## config.mk

```make
export PLATFORM = asap7
export DESIGN_NAME = cmp_sched
export DESIGN_NICKNAME = d
export VERILOG_FILES = /design/src/rtl/cmp_sched.sv
export SDC_FILE = /design/constraint.sdc
export NUM_CORES = 1
export LEC_CHECK = 0
export BUFFER_PORTS_ARGS = -buffer_cell BUFx4_ASAP7_75t_R
export CORE_UTILIZATION = 45
export CORNER = BC
export CTS_CLUSTER_DIAMETER = 25
export DETAILED_ROUTE_END_ITERATION = 12
export GPL_TIMING_DRIVEN = 1
export PLACE_DENSITY = 0.72
export SYNTH_ARGS = -nofsm -noshare
export SYNTH_HDL_FRONTEND = slang
export SYNTH_SLANG_ARGS = --single-unit
```

## constraint.sdc

```tcl
# times in ps, capacitances in fF
create_clock -name clk -period 240 [get_ports clk]
set_input_delay 12 -clock clk [delete_from_list [all_inputs] [get_ports clk]]
set_output_delay 12 -clock clk [all_outputs]
set_load 2 [all_outputs]
```

## src/rtl/cmp_sched.sv

```systemverilog
// cmp_sched: two-requester round-robin scheduler that compares WIDTH-bit
// operands one nibble per cycle through a single shared 4-bit cascadable
// comparator slice, LSB nibble first.

module cmp_sched #(
   parameter int WIDTH = 16
) (
   input  logic             clk,
   input  logic             rst_n,
   input  logic             req0,
   input  logic [WIDTH-1:0] a0,
   input  logic [WIDTH-1:0] b0,
   input  logic             req1,
   input  logic [WIDTH-1:0] a1,
   input  logic [WIDTH-1:0] b1,
   output logic             gnt0,
   output logic             gnt1,
   output logic             busy,
   output logic             done,
   output logic             done_id,
   output logic             lt,
   output logic             eq,
   output logic             gr
);

   localparam int SLICES = WIDTH / 4;
   localparam int CW     = (SLICES > 1) ? $clog2(SLICES) : 1;
   localparam logic [CW-1:0] LAST_SLICE = CW'(SLICES - 1);

   // Operand width must split evenly into nibbles for the shared slice
   if ((WIDTH < 4) || ((WIDTH % 4) != 0)) begin : g_width_check
      $error("cmp_sched: WIDTH must be a multiple of 4 and at least 4");
   end

   typedef enum logic [1:0] {
      IDLE,
      CMP,
      DONE
   } state_t;

   state_t state;
   state_t next_state;

   logic [WIDTH-1:0] a_reg;
   logic [WIDTH-1:0] b_reg;
   logic [CW-1:0]    slice_cnt;
   logic             cas_lt;
   logic             cas_eq;
   logic             cas_gr;
   logic             last_served;
   logic             cur_id;

   logic             accept;
   logic             winner;
   logic             last_slice;

   logic [3:0]       slice_a;
   logic [3:0]       slice_b;
   logic             slice_lt;
   logic             slice_eq;
   logic             slice_gr;

   // State register; reset drops straight back to IDLE, aborting any operation
   always_ff @(posedge clk or negedge rst_n) begin
      if (!rst_n) begin
         state <= IDLE;
      end else begin
         state <= next_state;
      end
   end

   // Arbitration and next state: requests only matter in IDLE, ties go to the requester not served last
   always_comb begin
      next_state = state;
      accept     = 1'b0;
      winner     = 1'b0;
      last_slice = (slice_cnt == LAST_SLICE);
      unique case (state)
         IDLE: begin
            accept = req0 | req1;
            if (req0 && req1) begin
               winner = ~last_served;
            end else begin
               winner = req1;
            end
            if (accept) begin
               next_state = CMP;
            end
         end
         CMP: begin
            if (last_slice) begin
               next_state = DONE;
            end
         end
         DONE: begin
            next_state = IDLE;
         end
         default: begin
            next_state = IDLE;
         end
      endcase
   end

   // Pick the nibble pair for the current slice index out of the latched operands
   always_comb begin
      slice_a = a_reg[3:0];
      slice_b = b_reg[3:0];
      for (int k = 0; k < SLICES; k++) begin
         if (slice_cnt == CW'(k)) begin
            slice_a = a_reg[4*k +: 4];
            slice_b = b_reg[4*k +: 4];
         end
      end
   end

   // The one comparator slice; its cascade inputs come from the previous cycle's verdict
   cmp_slice4 u_slice (
      .A    (slice_a),
      .B    (slice_b),
      .GR_I (cas_gr),
      .EQ_I (cas_eq),
      .LT_I (cas_lt),
      .LT   (slice_lt),
      .EQ   (slice_eq),
      .GR   (slice_gr)
   );

   // Accept latches operands and seeds the cascade as "equal so far"; each CMP edge walks one slice up
   always_ff @(posedge clk or negedge rst_n) begin
      if (!rst_n) begin
         a_reg       <= '0;
         b_reg       <= '0;
         slice_cnt   <= '0;
         cas_lt      <= 1'b0;
         cas_eq      <= 1'b0;
         cas_gr      <= 1'b0;
         cur_id      <= 1'b0;
         last_served <= 1'b1;
         gnt0        <= 1'b0;
         gnt1        <= 1'b0;
      end else begin
         gnt0 <= accept & ~winner;
         gnt1 <= accept & winner;
         if (accept) begin
            a_reg       <= winner ? a1 : a0;
            b_reg       <= winner ? b1 : b0;
            slice_cnt   <= '0;
            cas_lt      <= 1'b0;
            cas_eq      <= 1'b1;
            cas_gr      <= 1'b0;
            cur_id      <= winner;
            last_served <= winner;
         end else if (state == CMP) begin
            slice_cnt <= slice_cnt + 1'b1;
            cas_lt    <= slice_lt;
            cas_eq    <= slice_eq;
            cas_gr    <= slice_gr;
         end
      end
   end

   // Result registers load only on the final slice and then hold until the next completion
   always_ff @(posedge clk or negedge rst_n) begin
      if (!rst_n) begin
         done    <= 1'b0;
         done_id <= 1'b0;
         lt      <= 1'b0;
         eq      <= 1'b0;
         gr      <= 1'b0;
      end else begin
         done <= 1'b0;
         if ((state == CMP) && last_slice) begin
            done    <= 1'b1;
            done_id <= cur_id;
            lt      <= slice_lt;
            eq      <= slice_eq;
            gr      <= slice_gr;
         end
      end
   end

   assign busy = (state != IDLE);

endmodule

// cmp_slice4: 4-bit cascadable magnitude comparator. A differing nibble
// decides on its own; an equal nibble passes the lower-order verdict through.

module cmp_slice4 (
   input  logic [3:0] A,
   input  logic [3:0] B,
   input  logic       GR_I,
   input  logic       EQ_I,
   input  logic       LT_I,
   output logic       LT,
   output logic       EQ,
   output logic       GR
);

   // Higher-order slice overrides the cascade whenever its nibbles differ
   always_comb begin
      LT = 1'b0;
      EQ = 1'b0;
      GR = 1'b0;
      if (A > B) begin
         GR = 1'b1;
      end else if (A < B) begin
         LT = 1'b1;
      end else begin
         LT = LT_I;
         EQ = EQ_I;
         GR = GR_I;
      end
   end

endmodule

```

* After elaboration in Yosys (flattened, before gate mapping)
Cells that the tools add are included.
Word-level totals: register bits 48, input port bits 68, word-level logic and storage cells 65
Cells by class: add/sub/neg operators 1, order comparisons 2, equality and inequality tests 6, mux-type cells 29, bitwise gates (word level) 5, reductions and logical operators 6
Operators by type and width (number):
- $mux W16 | 2
- $mux W4 | 6
- $mux W1 | 16
- $mux W2 | 4
- $eq A2 B1 Y1 const B | 2
- $eq A2 B2 Y1 const B | 2
- $gt A4 B4 Y1 | 1
- $lt A4 B4 Y1 | 1
- $ne A2 B2 Y1 const B | 2
- $pmux W2 S2 | 1
- $reduce_bool A2 Y1 | 2
- $add A2 B1 Y2 const B | 1
- $and A1 B1 Y1 | 2
- $logic_and A1 B1 Y1 | 2
- $logic_not A2 Y1 | 1
- $not A1 Y1 | 2
- $reduce_and A2 Y1 | 1
- $or A1 B1 Y1 | 1

* Depth between registers and ports, before layout
Gate-level depths: netlist of run 1.
depth after elaboration 9, gate-level depth with buffers 7, depth with buffers taken out 6

* By module
A second synthesis of run 1 with hierarchy kept.
Second synthesis, totals: cell total of the unflattened synthesis 312, area, all modules 41.684 sq um
Modules (own cells, without submodules):
- cmp_sched | times used 1, cells each 293, area an instance 39.497 sq um, seq. area each 18.196 sq um
- cmp_slice4 | times used 1, cells each 19, area an instance 2.187 sq um, seq. area each 0.000 sq um

* Least setup slack after synthesis of run 1
OpenSTA, ideal clock, no wires.
kind flip-flop to flip-flop, start reg slice_cnt[1], end reg cas_lt, setup time 14.9 ps, arrival time 192.9 ps, data required time 225.1 ps, slack 32.2 ps, stages on the path, launching flop included 8, path buffers 1, clock period less this slack 207.8 ps, cell sequence DFFASRHQNx1 BUFx6f AND2x2 AO211x2 OA211x2 AO211x2 NOR2x1 AO221x1
Between the ends: longest elaborated chain between the ends 9, elaborated cells between the ends (all ways) 15, classes of those cells order compare: 2; eq/ne: 3; mux: 10
RTL lines:
- from (decl) | line 46 | logic [CW-1:0] slice_cnt;
- from (signal assigned) | line 154 | slice_cnt <= slice_cnt + 1'b1;
- $eq A2 B1 Y1 | line 109 | if (slice_cnt == CW'(k)) begin
- $mux W4 (3 in a row) | line 109
- $lt A4 B4 Y1 | line 207 | end else if (A < B) begin
- $mux W1 | line 207
- $mux W1 (*) | line 205 | if (A > B) begin
- $mux W1 (*) | line 153 | end else if (state == CMP) begin
- $mux W1 (*) | line 144 | if (accept) begin
- to (signal assigned) | line 155 | cas_lt <= slice_lt;
- to (decl) | line 47 | logic cas_lt;
Mark *: on every way between the ends. The rest lies on a longest branch, timed or not. The select of a mux whose other input is x is not followed. A chain may end at the register's enable or synchronous reset.

* Final worst setup path of run 1
Ends and elaborated chain as after synthesis.

==> results of run 1 <==
-- worst max-delay path, cell delays in order (launching register included) --
cell	delay, ps
DFFASRHQNx1	48
BUFx3	26
INVx1	22
AO211x2	23
OA211x2	28
AO211x2	23
NOR2x1	17
AO221x1	26
-- worst min path at each step --
stage / slack (ps) / end / cells past startpoint / from
after CTS: 6 / a_reg[0]$_DFFE_PN0P_ / 4 / a1[0]
after floorplan: -14 / last_served$_DFFE_PN1P_ / 0 / rst_n
final: 6 / b_reg[1]$_DFFE_PN0P_ / 4 / b1[1]
after global routing: 4 / a_reg[1]$_DFFE_PN0P_ / 4 / a1[1]
after global placement: 30 / a_reg[13]$_DFFE_PN0P_ / 1 / rst_n
after detailed placement: 30 / a_reg[13]$_DFFE_PN0P_ / 1 / rst_n
-- synth_stat cells (3+ instances only) --
| library cell | instances | area share |
|---|---|---|
| OA211x2 | 18 | 0.051 |
| BUFx2 | 18 | 0.032 |
| AO211x2 | 7 | 0.040 |
| OA21x2 | 35 | 0.087 |
| AO21x1 | 71 | 0.15 |
| DFFASRHQNx1 | 48 | 0.44 |
| INVx1 | 50 | 0.053 |
| NAND2x1 | 14 | 0.030 |
| AOI211x1 | 3 | 0.013 |
| NOR2x1 | 6 | 0.013 |
| AND2x2 | 10 | 0.021 |
| OR2x2 | 4 | 0.0085 |
-- repair_timing --
action / in CTS / in global routing
hold buffers: 37 / 0
hold endpoints to repair: 80 / 0
setup endpoints to repair: 0 / 0
-- routing by layer --
layer | vias to the layer above | global-route usage | wire, um
M3 | 141 | 0.149 | 392
M4 | 45 | 0.0309 | 69
M5 | 0 | 0.0274 | 38
M1 | 1278 | - | -
M7 | - | 0 | 0
M2 | 1703 | 0.171 | 317
M6 | 0 | 0 | 0
-- final cells by class --
class                           count  area share
Timing Repair Buffer              116       0.196
Sequential cell                    48       0.331
Tap cell                           70      0.0371
Clock inverter                      3     0.00477
Inverter                           50      0.0398
Tie cell                           48      0.0382
Clock buffer                        5     0.00663
Multi-Input combinational cell    184       0.347
-- logic make-up after synthesis --
kind of cell             count (synthesis)  share of synthesized area
AO/OA/AOI/OAI                          143                      0.374
AND/OR/NAND/NOR                         39                     0.0839
adder cells (fa/ha/maj)                  2                    0.00640
other                                    1                    0.00107
buffers and inverters                   70                     0.0910
flip-flops                              48                      0.443
-- power groups by stage --
stage	Combinational, mW	Sequential [mW]	Clock, mW
3_5_place_dp	1.14	0.598	0
2_1_floorplan	1.01	0.585	0
4_1_cts	1.16	0.589	0.144
5_1_grt	1.21	0.596	0.152
6_report	1.15	0.589	0.144
3_3_place_gp	1.13	0.597	0
-- per-stage QoR --
step           setup slack (ps)  instances  utilization  total power, mW
2_1_floorplan              32.2        350            -             1.59
3_3_place_gp               22.2        479        0.575             1.73
3_5_place_dp               19.2        479        0.575             1.74
4_1_cts                    12.4        524        0.612             1.89
5_1_grt                    4.31        524        0.612             1.96
6_report                   12.3        524        0.612             1.89
==> metrics.yaml, run 1 <==
run_status:
  status: "completed"
grt:
  grt_pass1_vias: 3131
  grt_max_degree: 48
  overflow: 0
  grt_pass1_wl_um: 1370
  grt_usage: 0.0769
yosys:
  synth.distinct_cells: 25
  synth-seq-cells: 48
  yosys_warnings: 1
  syn_inst: 303
  syn_area_um2: 41.0
  avgSynthCellArea_um2: 0.135
  synthArstFlopShare: 1.00
  ys.flop_type: "DFFASRHQNx1"
  seq_area_frac_synth: 0.443
route:
  wl_per_cell_um: 1.56
  vias: 3167
  drc: 0
  wl_um: 817
  ant_nets: 0
  routed_via_density: 6.04
  firstDrtPassIters: 3
  initialDrtViolationCount: 78
worst_setup_path:
  setup.worst_path.class: "reg -> reg"
  critPathRequiredTime_ps: 269
  critical_path_arrival_ps: 257
  critPathMaxFanout: 16
  timing.rr.end: "cas_lt$_DFFE_PN0P_"
  cp-end-kind: "flip-flop"
  reg2reg_slack_ps: 12
  cp-start-kind: "flip-flop"
  crit_path_end: "cas_lt$_DFFE_PN0P_"
  r2r-start: "slice_cnt[1]$_DFFE_PN0P_"
  r2r_cells: 7
  crit_start: "slice_cnt[1]$_DFFE_PN0P_"
pwr:
  peakVddDrop_v: 0.00799
  power.density_nw_per_um2: 34300
  p_int_mw: 1.15
  p_clk_frac: 0.076
  power_leakage_nw: 27.7
  comb_power_share: 0.612
  switching_share: 0.390
  p_switching_mw: 0.735
  seqPwrFrac: 0.312
place:
  numPortBuffers: 75
  hpwl_um: 599
  post_dp_cell_area_um2: 51.6
  place_congestion: 0.568
floorplanning:
  num_io_pins: 76
  initial_core_util: 0.457
  die_w_um: 11.5
  core_um2: 89.8
  row_count: 35
  dieArea_um2: 133
  die_h_um: 11.5
clock_network:
  numCtsBuffers: 5
  cts_tree: "done"
  cts_resized: 0
  path_clk_slew_ps: 36
  cts_setup_buffers: 0
  h-tree-depth: 2
  ctsRootBufferMaster: "BUFx2"
  clockBufferDepth: 2
  clkSinkCount: 48
  clock_latency_ps: 43
timing:
  finalCritPeriodShare: 0.949
  rsz0062_at_grt: "false"
  setup_tns_ps: 0
  finalSetupViolations: 0
  hold_slack_ps: 5.58
  worst_pin_slew_ps: 154
  fin_skew_ps: 5.07
  period_needed_ps: 228
  hold_violations: 0
  slew_headroom: 0.518
  final_max_slew_viol_count: 0
  fmax_mhz: 4390
finish:
  multi_input_area_um2: 19.1
  n_antenna_cell: 0
  fillCellCount: 481
  layout-drive-gt1-share: 0.445
  area_growth_pct: 34.0
  layout_common_cells: "BUFx4 (75), AO21x1 (71), INVx1 (50)"
  seq_area_um2: 18.2
  layout_commonest_cell: "BUFx4"
  design_area_um2: 55.0
  finalNetCount: 521
hold_path:
  hold_class: "in -> reg"
job:
  maxCapViolCount: 0
(Power assumes the default switching activity.)
==> inputs of run 2 (changes only) <==
--- a/config.mk
+++ b/config.mk
@@ -8,6 +8,7 @@
 export BUFFER_PORTS_ARGS = -buffer_cell BUFx4_ASAP7_75t_R
 export CORE_UTILIZATION = 45
 export CORNER = BC
+export CTS_BUF_LIST = BUFx4_ASAP7_75t_R
 export CTS_CLUSTER_DIAMETER = 25
 export DETAILED_ROUTE_END_ITERATION = 12
 export GPL_TIMING_DRIVEN = 1
==> constraint.sdc (replaced) <==
# times in ps, capacitances in fF
create_clock -name clk -period 240 [get_ports clk]
set_input_delay 48 -clock clk [delete_from_list [all_inputs] [get_ports clk]]
set_output_delay 48 -clock clk [all_outputs]
set_load 2 [all_outputs]
==> run 2 against run 1 <==
Net effect: worst hold slack better by 8.4 ps; via count down 6.2%; global-route usage is 0.51 points lower; worst setup slack better by 2.4 ps; sequential share of layout area up 1.6 points; combinational power about the same; cell area fell by 4.6%; register-to-register slack better by 2 ps; fmax increased by 1.0%; critical path depth stayed put; final cell count down 7.1%; sequential cell count unchanged; largest power group unchanged; highest routed layer unchanged.
==> metrics.yaml, run 2 (synthesis results as in run 1) <==
run_status:
  status: "completed"  # unchanged
timing:
  fin_skew_ps: 3.46  # was 5.07 ps
  hold_violations: 0  # unchanged
  rsz0062_at_grt: "false"  # unchanged
  slew_headroom: 0.684  # was 0.518
  setup_tns_ps: 0  # unchanged
  finalCritPeriodShare: 0.939  # was 0.949
  final_max_slew_viol_count: 0  # unchanged
  worst_pin_slew_ps: 101  # was 154 ps
  fmax_mhz: 4440  # was 4390 MHz
  finalSetupViolations: 0  # unchanged
  period_needed_ps: 225  # was 228 ps
clock_network:
  clkSinkCount: 48  # unchanged
  clock_latency_ps: 44  # was 43 ps
  ctsRootBufferMaster: "BUFx4"  # was BUFx2
  numCtsBuffers: 5  # unchanged
  cts_tree: "done"  # unchanged
  cts_resized: 0  # unchanged
  clockBufferDepth: 2  # unchanged
  path_clk_slew_ps: 23  # was 36 ps
  cts_hold_buf: 0  # was 37
  h-tree-depth: 2  # unchanged
  cts_setup_buffers: 0  # unchanged
worst_setup_path:
  cp-start-kind: "flip-flop"  # unchanged
  critPathSlowestCell: "DFFASRHQNx1"  # unchanged
  critical_path_arrival_ps: 256  # was 257 ps
  critical_path.top_delay_family: "compound AO/OA/AOI/OAI gates"  # unchanged
  critPathRequiredTime_ps: 271  # was 269 ps
  critPathMaxFanout: 16  # unchanged
  path_cells: "BUFx3, INVx1, AO211x2, OA211x2, AO211x2, NOR2x1, AO221x1"  # unchanged
  cp_common_cell: "AO211x2"  # unchanged
  setup.worst_path.class: "reg -> reg"  # unchanged
  path_buf_inv: 2  # unchanged
  cp-end-kind: "flip-flop"  # unchanged
  cpPeakStageDelay_ps: 45  # was 48 ps
route:
  initialDrtViolationCount: 83  # was 78
  drc: 0  # unchanged
  routed_via_density: 6.10  # was 6.04
  vias: 2970  # was 3167
  ant_nets: 0  # unchanged
  wl_um: 767  # was 817 um
  wl_per_cell_um: 1.57  # was 1.56 um
  firstDrtPassIters: 3  # unchanged
pwr:
  p_int_mw: 1.16  # was 1.15 mW
  power_leakage_nw: 26.3  # was 27.7 nW
  seqPwrFrac: 0.311  # was 0.312
  p_switching_mw: 0.730  # was 0.735 mW
  switching_share: 0.386  # was 0.390
  power_mw: 1.89  # about the same
  peakVddDrop_v: 0.00791  # was 0.00799 V
  power.density_nw_per_um2: 36100  # was 34300 nW/um2
  comb_power_share: 0.602  # was 0.612
  p_clk_frac: 0.087  # was 0.076
finish:
  layout_common_cells: "BUFx4 (80), AO21x1 (71), INVx1 (50)"  # was BUFx4 (75), AO21x1 (71), INVx1 (50)
  fin_util: 0.584  # was 0.612
  seq_area_um2: 18.2  # unchanged
  area_growth_pct: 27.8  # was 34.0%
  stdcell_count: 487  # was 524
  finalNetCount: 484  # was 521
  design_area_um2: 52.4  # was 55.0 um2
  layout-drive-gt1-share: 0.396  # was 0.445
  multi_input_area_um2: 19.1  # unchanged
  fillCellCount: 488  # was 481
  n_antenna_cell: 0  # unchanged
  layout_commonest_cell: "BUFx4"  # unchanged
grt:
  grt_pass1_wl_um: 1280  # was 1370 um
  grt_pass1_vias: 2968  # was 3131
  grt_usage: 0.0718  # was 0.0769
  overflow: 0  # unchanged
  grt_max_degree: 49  # was 48
floorplanning:
  initial_core_util: 0.457  # unchanged
  row_count: 35  # unchanged
  die_w_um: 11.5  # unchanged
  num_io_pins: 76  # unchanged
  die_h_um: 11.5  # unchanged
  dieArea_um2: 133  # unchanged
  core_um2: 89.8  # unchanged
hold_path:
  hold_class: "in -> async"  # was in -> reg
place:
  place_congestion: 0.568  # unchanged
  placed_cells: 479  # unchanged
  numPortBuffers: 75  # unchanged
  hpwl_um: 599  # unchanged
  post_dp_cell_area_um2: 51.6  # unchanged
job:
  maxCapViolCount: 0  # unchanged
-- run 2: changes by cell type in the layout (fill, tap and decap cells not counted), sizes merged --
cell	previous run	this run
BUF	121	84
-- run 2: layout make-up --
class,count,area share
Clock buffer,5,0.00974
Clock inverter,3,0.00501
Sequential cell,48,0.347
Multi-Input combinational cell,184,0.364
Tap cell,70,0.0389
Timing Repair Buffer,79,0.154
Tie cell,48,0.0401
Inverter,50,0.0417
-- run 2: power by group through the flow --
stage	Combinational (mW)	Sequential, mW	Clock [mW]
global placement	1.13	0.597	0
floorplan	1.01	0.585	0
finish	1.14	0.588	0.165
detailed placement	1.14	0.598	0
CTS	1.14	0.589	0.165
global route	1.19	0.596	0.173
-- run 2: routing by layer --
layer | global-route usage | routed length [um]
M2 | 0.163 | 300
M3 | 0.136 | 361
M4 | 0.0276 | 68
M5 | 0.0268 | 36
M6 | 0 | 0
M7 | 0 | 0
-- run 2: per-stage QoR --
step / hold slack (ps) / setup slack, ps
2_1_floorplan: 22.2 / 32.2
3_3_place_gp: 47.5 / 22.2
3_5_place_dp: 48.1 / 19.2
4_1_cts: 18.2 / 15.4
5_1_grt: 17.0 / 8.21
6_report: 14.0 / 14.6
-- run 2: worst paths after layout --
path	start	to	slack [ps]	depth (start not counted)
min in group clk	a0[0]	a_reg[0]$_DFFE_PN0P_	32	3
worst min-delay path	rst_n	a_reg[13]$_DFFE_PN0P_	14	1
max in group asynchronous	rst_n	last_served$_DFFE_PN1P_	174	1
worst max register to register	slice_cnt[1]$_DFFE_PN0P_	cas_lt$_DFFE_PN0P_	15	7
worst max-delay path	slice_cnt[1]$_DFFE_PN0P_	cas_lt$_DFFE_PN0P_	15	7
worst min register to register	cur_id$_DFFE_PN0P_	cur_id$_DFFE_PN0P_	48	2
==> inputs of run 3 (changes only) <==
--- a/config.mk
+++ b/config.mk
@@ -6,13 +6,17 @@
 export NUM_CORES = 1
 export LEC_CHECK = 0
 export BUFFER_PORTS_ARGS = -buffer_cell BUFx4_ASAP7_75t_R
-export CORE_UTILIZATION = 45
+export CELL_PAD_IN_SITES_DETAIL_PLACEMENT = 2
+export CELL_PAD_IN_SITES_GLOBAL_PLACEMENT = 2
+export CORE_UTILIZATION = 36
 export CORNER = BC
 export CTS_BUF_LIST = BUFx4_ASAP7_75t_R
 export CTS_CLUSTER_DIAMETER = 25
 export DETAILED_ROUTE_END_ITERATION = 12
 export GPL_TIMING_DRIVEN = 1
-export PLACE_DENSITY = 0.72
+export PLACE_DENSITY = 0.85
 export SYNTH_ARGS = -nofsm -noshare
 export SYNTH_HDL_FRONTEND = slang
+export SYNTH_HIERARCHICAL = 1
+export SYNTH_MINIMUM_KEEP_SIZE = 0
 export SYNTH_SLANG_ARGS = --single-unit
==> run 3 against run 2 <==
Net effect: wire length is 38% higher; synthesized area up 1.6%; first-iteration DRC count increased by 2.4%; fmax shrank 4.9%; sequential share of layout area decreased by 0.63 points; sequential power about the same; clock skew shrank 0.53 ps; clock power about the same; critical path depth is 2 higher; cell area rose by 1.8%.
==> metrics.yaml, run 3 <==
run_status:
  status: "completed"  # unchanged
timing:
  finalWorstSetupSlack_ps: 2.95  # was 14.6 ps
  hold_slack_ps: 14.4  # was 14.0 ps
  worst_pin_slew_ps: 109  # was 101 ps
  fmax_mhz: 4220  # was 4440 MHz
  hold_violations: 0  # unchanged
  finalCritPeriodShare: 0.988  # was 0.939
  period_needed_ps: 237  # was 225 ps
  finalSetupViolations: 0  # unchanged
  fin_skew_ps: 2.92  # was 3.46 ps
  rsz0062_at_grt: "true"  # was false
  slew_headroom: 0.658  # was 0.684
  final_max_slew_viol_count: 0  # unchanged
place:
  post_dp_cell_area_um2: 52.3  # was 51.6 um2
  pre_cts_ws_ps: 4.17  # was 19.2 ps
  place_congestion: 0.542  # was 0.568
  numPortBuffers: 75  # unchanged
  placed_cells: 496  # was 479
  hpwl_um: 794  # was 599 um
pwr:
  p_int_mw: 1.20  # was 1.16 mW
  power_leakage_nw: 26.5  # was 26.3 nW
  switching_share: 0.393  # was 0.386
  comb_power_share: 0.620  # was 0.602
  p_clk_frac: 0.082  # was 0.087
  seqPwrFrac: 0.298  # was 0.311
  p_switching_mw: 0.779  # was 0.730 mW
  power.density_nw_per_um2: 37100  # was 36100 nW/um2
  peakVddDrop_v: 0.0104  # was 0.00791 V
worst_setup_path:
  critical_path.top_delay_family: "simple AND/OR/NAND/NOR gates"  # was compound AO/OA/AOI/OAI gates
  cpPeakStageDelay_ps: 57  # was 45 ps
  critPathMaxFanout: 10  # was 16
  cp-end-kind: "flip-flop"  # unchanged
  reg2reg_slack_ps: 3  # was 15 ps
  setup.worst_path.class: "reg -> reg"  # unchanged
  cp-start-kind: "flip-flop"  # unchanged
  crit_cells: 9  # was 7
  r2r_cells: 9  # was 7
  path_cells: "BUFx6f, NAND2x1, OA211x2, AO21x1, XNOR2x1, AND5x2, AND2x4, AND3x1, OR3x1"  # was BUFx3, INVx1, AO211x2, OA211x2, AO211x2, NOR2x1, AO221x1
  critical_path_arrival_ps: 270  # was 256 ps
  critPathRequiredTime_ps: 273  # was 271 ps
  path_buf_inv: 1  # was 2
  critPathSlowestCell: "DFFASRHQNx1"  # unchanged
yosys:
  syn_inst: 312  # was 303
  ys.flop_type: "DFFASRHQNx1"  # unchanged
  seq_area_frac_synth: 0.437  # was 0.443
  synth.distinct_cells: 26  # was 25
  synth.most_common_cell: "INVx1"  # was AO21x1
  synth_top_area_cell: "DFFASRHQNx1"  # unchanged
  avgSynthCellArea_um2: 0.134  # was 0.135 um2
  synth_top_area_share: 0.437  # was 0.443
  yosys-top-cells-count: "INVx1 (53), AO21x1 (50), DFFASRHQNx1 (48)"  # was AO21x1 (71), INVx1 (50), DFFASRHQNx1 (48)
  synth_area_leaders: "DFFASRHQNx1 (44%), AO21x1 (10%), AO32x1 (9.5%)"  # was DFFASRHQNx1 (44%), AO21x1 (15%), OA21x2 (8.7%)
  yosys_warnings: 33  # was 1
  syn_area_um2: 41.7  # was 41.0 um2
  synthArstFlopShare: 1.00  # unchanged
  synth-seq-cells: 48  # unchanged
hold_path:
  hold_class: "in -> async"  # unchanged
clock_network:
  clock_latency_ps: 43  # was 44 ps
  clockBufferDepth: 2  # unchanged
  ctsRootBufferMaster: "BUFx4"  # unchanged
  numCtsBuffers: 5  # unchanged
  cts_hold_buf: 0  # unchanged
  clkSinkCount: 48  # unchanged
  path_clk_slew_ps: 21  # was 23 ps
  cts_tree: "done"  # unchanged
  h-tree-depth: 2  # unchanged
route:
  wl_per_cell_um: 2.08  # was 1.57 um
  drc: 0  # unchanged
  initialDrtViolationCount: 85  # was 83
  wl_um: 1060  # was 767 um
  ant_nets: 0  # unchanged
  firstDrtPassIters: 3  # unchanged
  vias: 3349  # was 2970
  routed_via_density: 6.59  # was 6.10
finish:
  layout_commonest_cell: "BUFx4"  # unchanged
  design_area_um2: 53.4  # was 52.4 um2
  area_growth_pct: 28.1  # was 27.8%
  fin_util: 0.474  # was 0.584
  n_antenna_cell: 0  # unchanged
  layout-drive-gt1-share: 0.374  # was 0.396
  layout_common_cells: "BUFx4 (81), INVx1 (53), AO21x1 (49)"  # was BUFx4 (80), AO21x1 (71), INVx1 (50)
  stdcell_count: 508  # was 487
  finalNetCount: 497  # was 484
grt:
  grt_max_degree: 49  # unchanged
  grt_pass1_vias: 3316  # was 2968
  overflow: 0  # unchanged
  grt_pass1_wl_um: 1650  # was 1280 um
  grt_usage: 0.0783  # was 0.0718
floorplanning:
  die_w_um: 12.8  # was 11.5 um
  num_io_pins: 76  # unchanged
  initial_core_util: 0.370  # was 0.457
  core_um2: 113  # was 89.8 um2
  dieArea_um2: 163  # was 133 um2
  die_h_um: 12.8  # was 11.5 um
  row_count: 39  # was 35
job:
  maxCapViolCount: 0  # unchanged
-- run 3: cell count changes after synthesis, sizes merged, moves of 5 or more --
| cell | change |
|---|---|
| AO21 | -16 |
| AO32 | +34 |
| AO211 | -7 |
| OA211 | -8 |
| BUF | +6 |
| INV | +5 |
-- run 3: routing by layer --
metal / track usage / routed length [um]
M6: 0 / 0
M4: 0.0194 / 59
M7: 0 / 0
M3: 0.165 / 549
M5: 0.0281 / 49
M2: 0.170 / 399
-- run 3: cells by family (layout without fill, tap and decap cells) --
group,after synthesis,count (layout),synth area share
AO/OA/AOI/OAI,138,138,0.340
XOR/XNOR,3,3,0.0126
adder cells (fa/ha/maj),1,1,0.00315
buffers and inverters,81,152,0.115
flip-flops,48,48,0.437
other,1,48,0.00105
AND/OR/NAND/NOR,40,40,0.0916
-- run 3: final cells by class --
class                      instances  area, um2
clock buffer                       6      0.612
clock inverter                     2      0.131
fill                             774       59.2
inverter                          55       2.43
multi-input combinational        182       18.6
sequential                        48       18.2
tap                               78       2.27
tie                               48       2.10
timing repair buffer              89       8.98
-- run 3: power by group through the flow --
stage | clock [mW] | sequential [mW] | combinational (mW)
after floorplan | 0 | 0.585 | 1.05
after global placement | 0 | 0.599 | 1.19
after detailed placement | 0 | 0.603 | 1.21
after CTS | 0.165 | 0.593 | 1.21
after global routing | 0.173 | 0.598 | 1.28
final | 0.163 | 0.590 | 1.23
-- run 3: what timing repair did --
action / 4_1_cts / 5_1_grt
setup buffers: 0 / 3
endpoints found under the setup margin: 0 / 4
gates resized for setup: 0 / 1
-- run 3: metrics by stage --
stage	power (mW)	setup TNS, ps
final	1.98	0
after global routing	2.05	-2.02
after CTS	1.97	0
after detailed placement	1.81	0
after global placement	1.79	0
after floorplan	1.64	0
-- run 3: worst paths after layout --
kind | start | endpoint
setup reg to reg | slice_cnt[1]$_DFFE_PN0P_ | cas_eq$_DFFE_PN0P_
setup / recovery | slice_cnt[1]$_DFFE_PN0P_ | cas_eq$_DFFE_PN0P_
min in group clk | req0 | gnt0$_DFF_PN0_
hold / removal | rst_n | gnt1$_DFF_PN0_
hold reg to reg | gr$_DFFE_PN0P_ | gr$_DFFE_PN0P_
max in group asynchronous | rst_n | last_served$_DFFE_PN1P_
-- run 3: worst register-to-register path, stage by stage (launching register included) --
cell and delay (ps):
DFFASRHQNx1 57, BUFx6f 24, NAND2x1 12, OA211x2 20, AO21x1 17, XNOR2x1 21
AND5x2 31, AND2x4 16, AND3x1 17, OR3x1 12
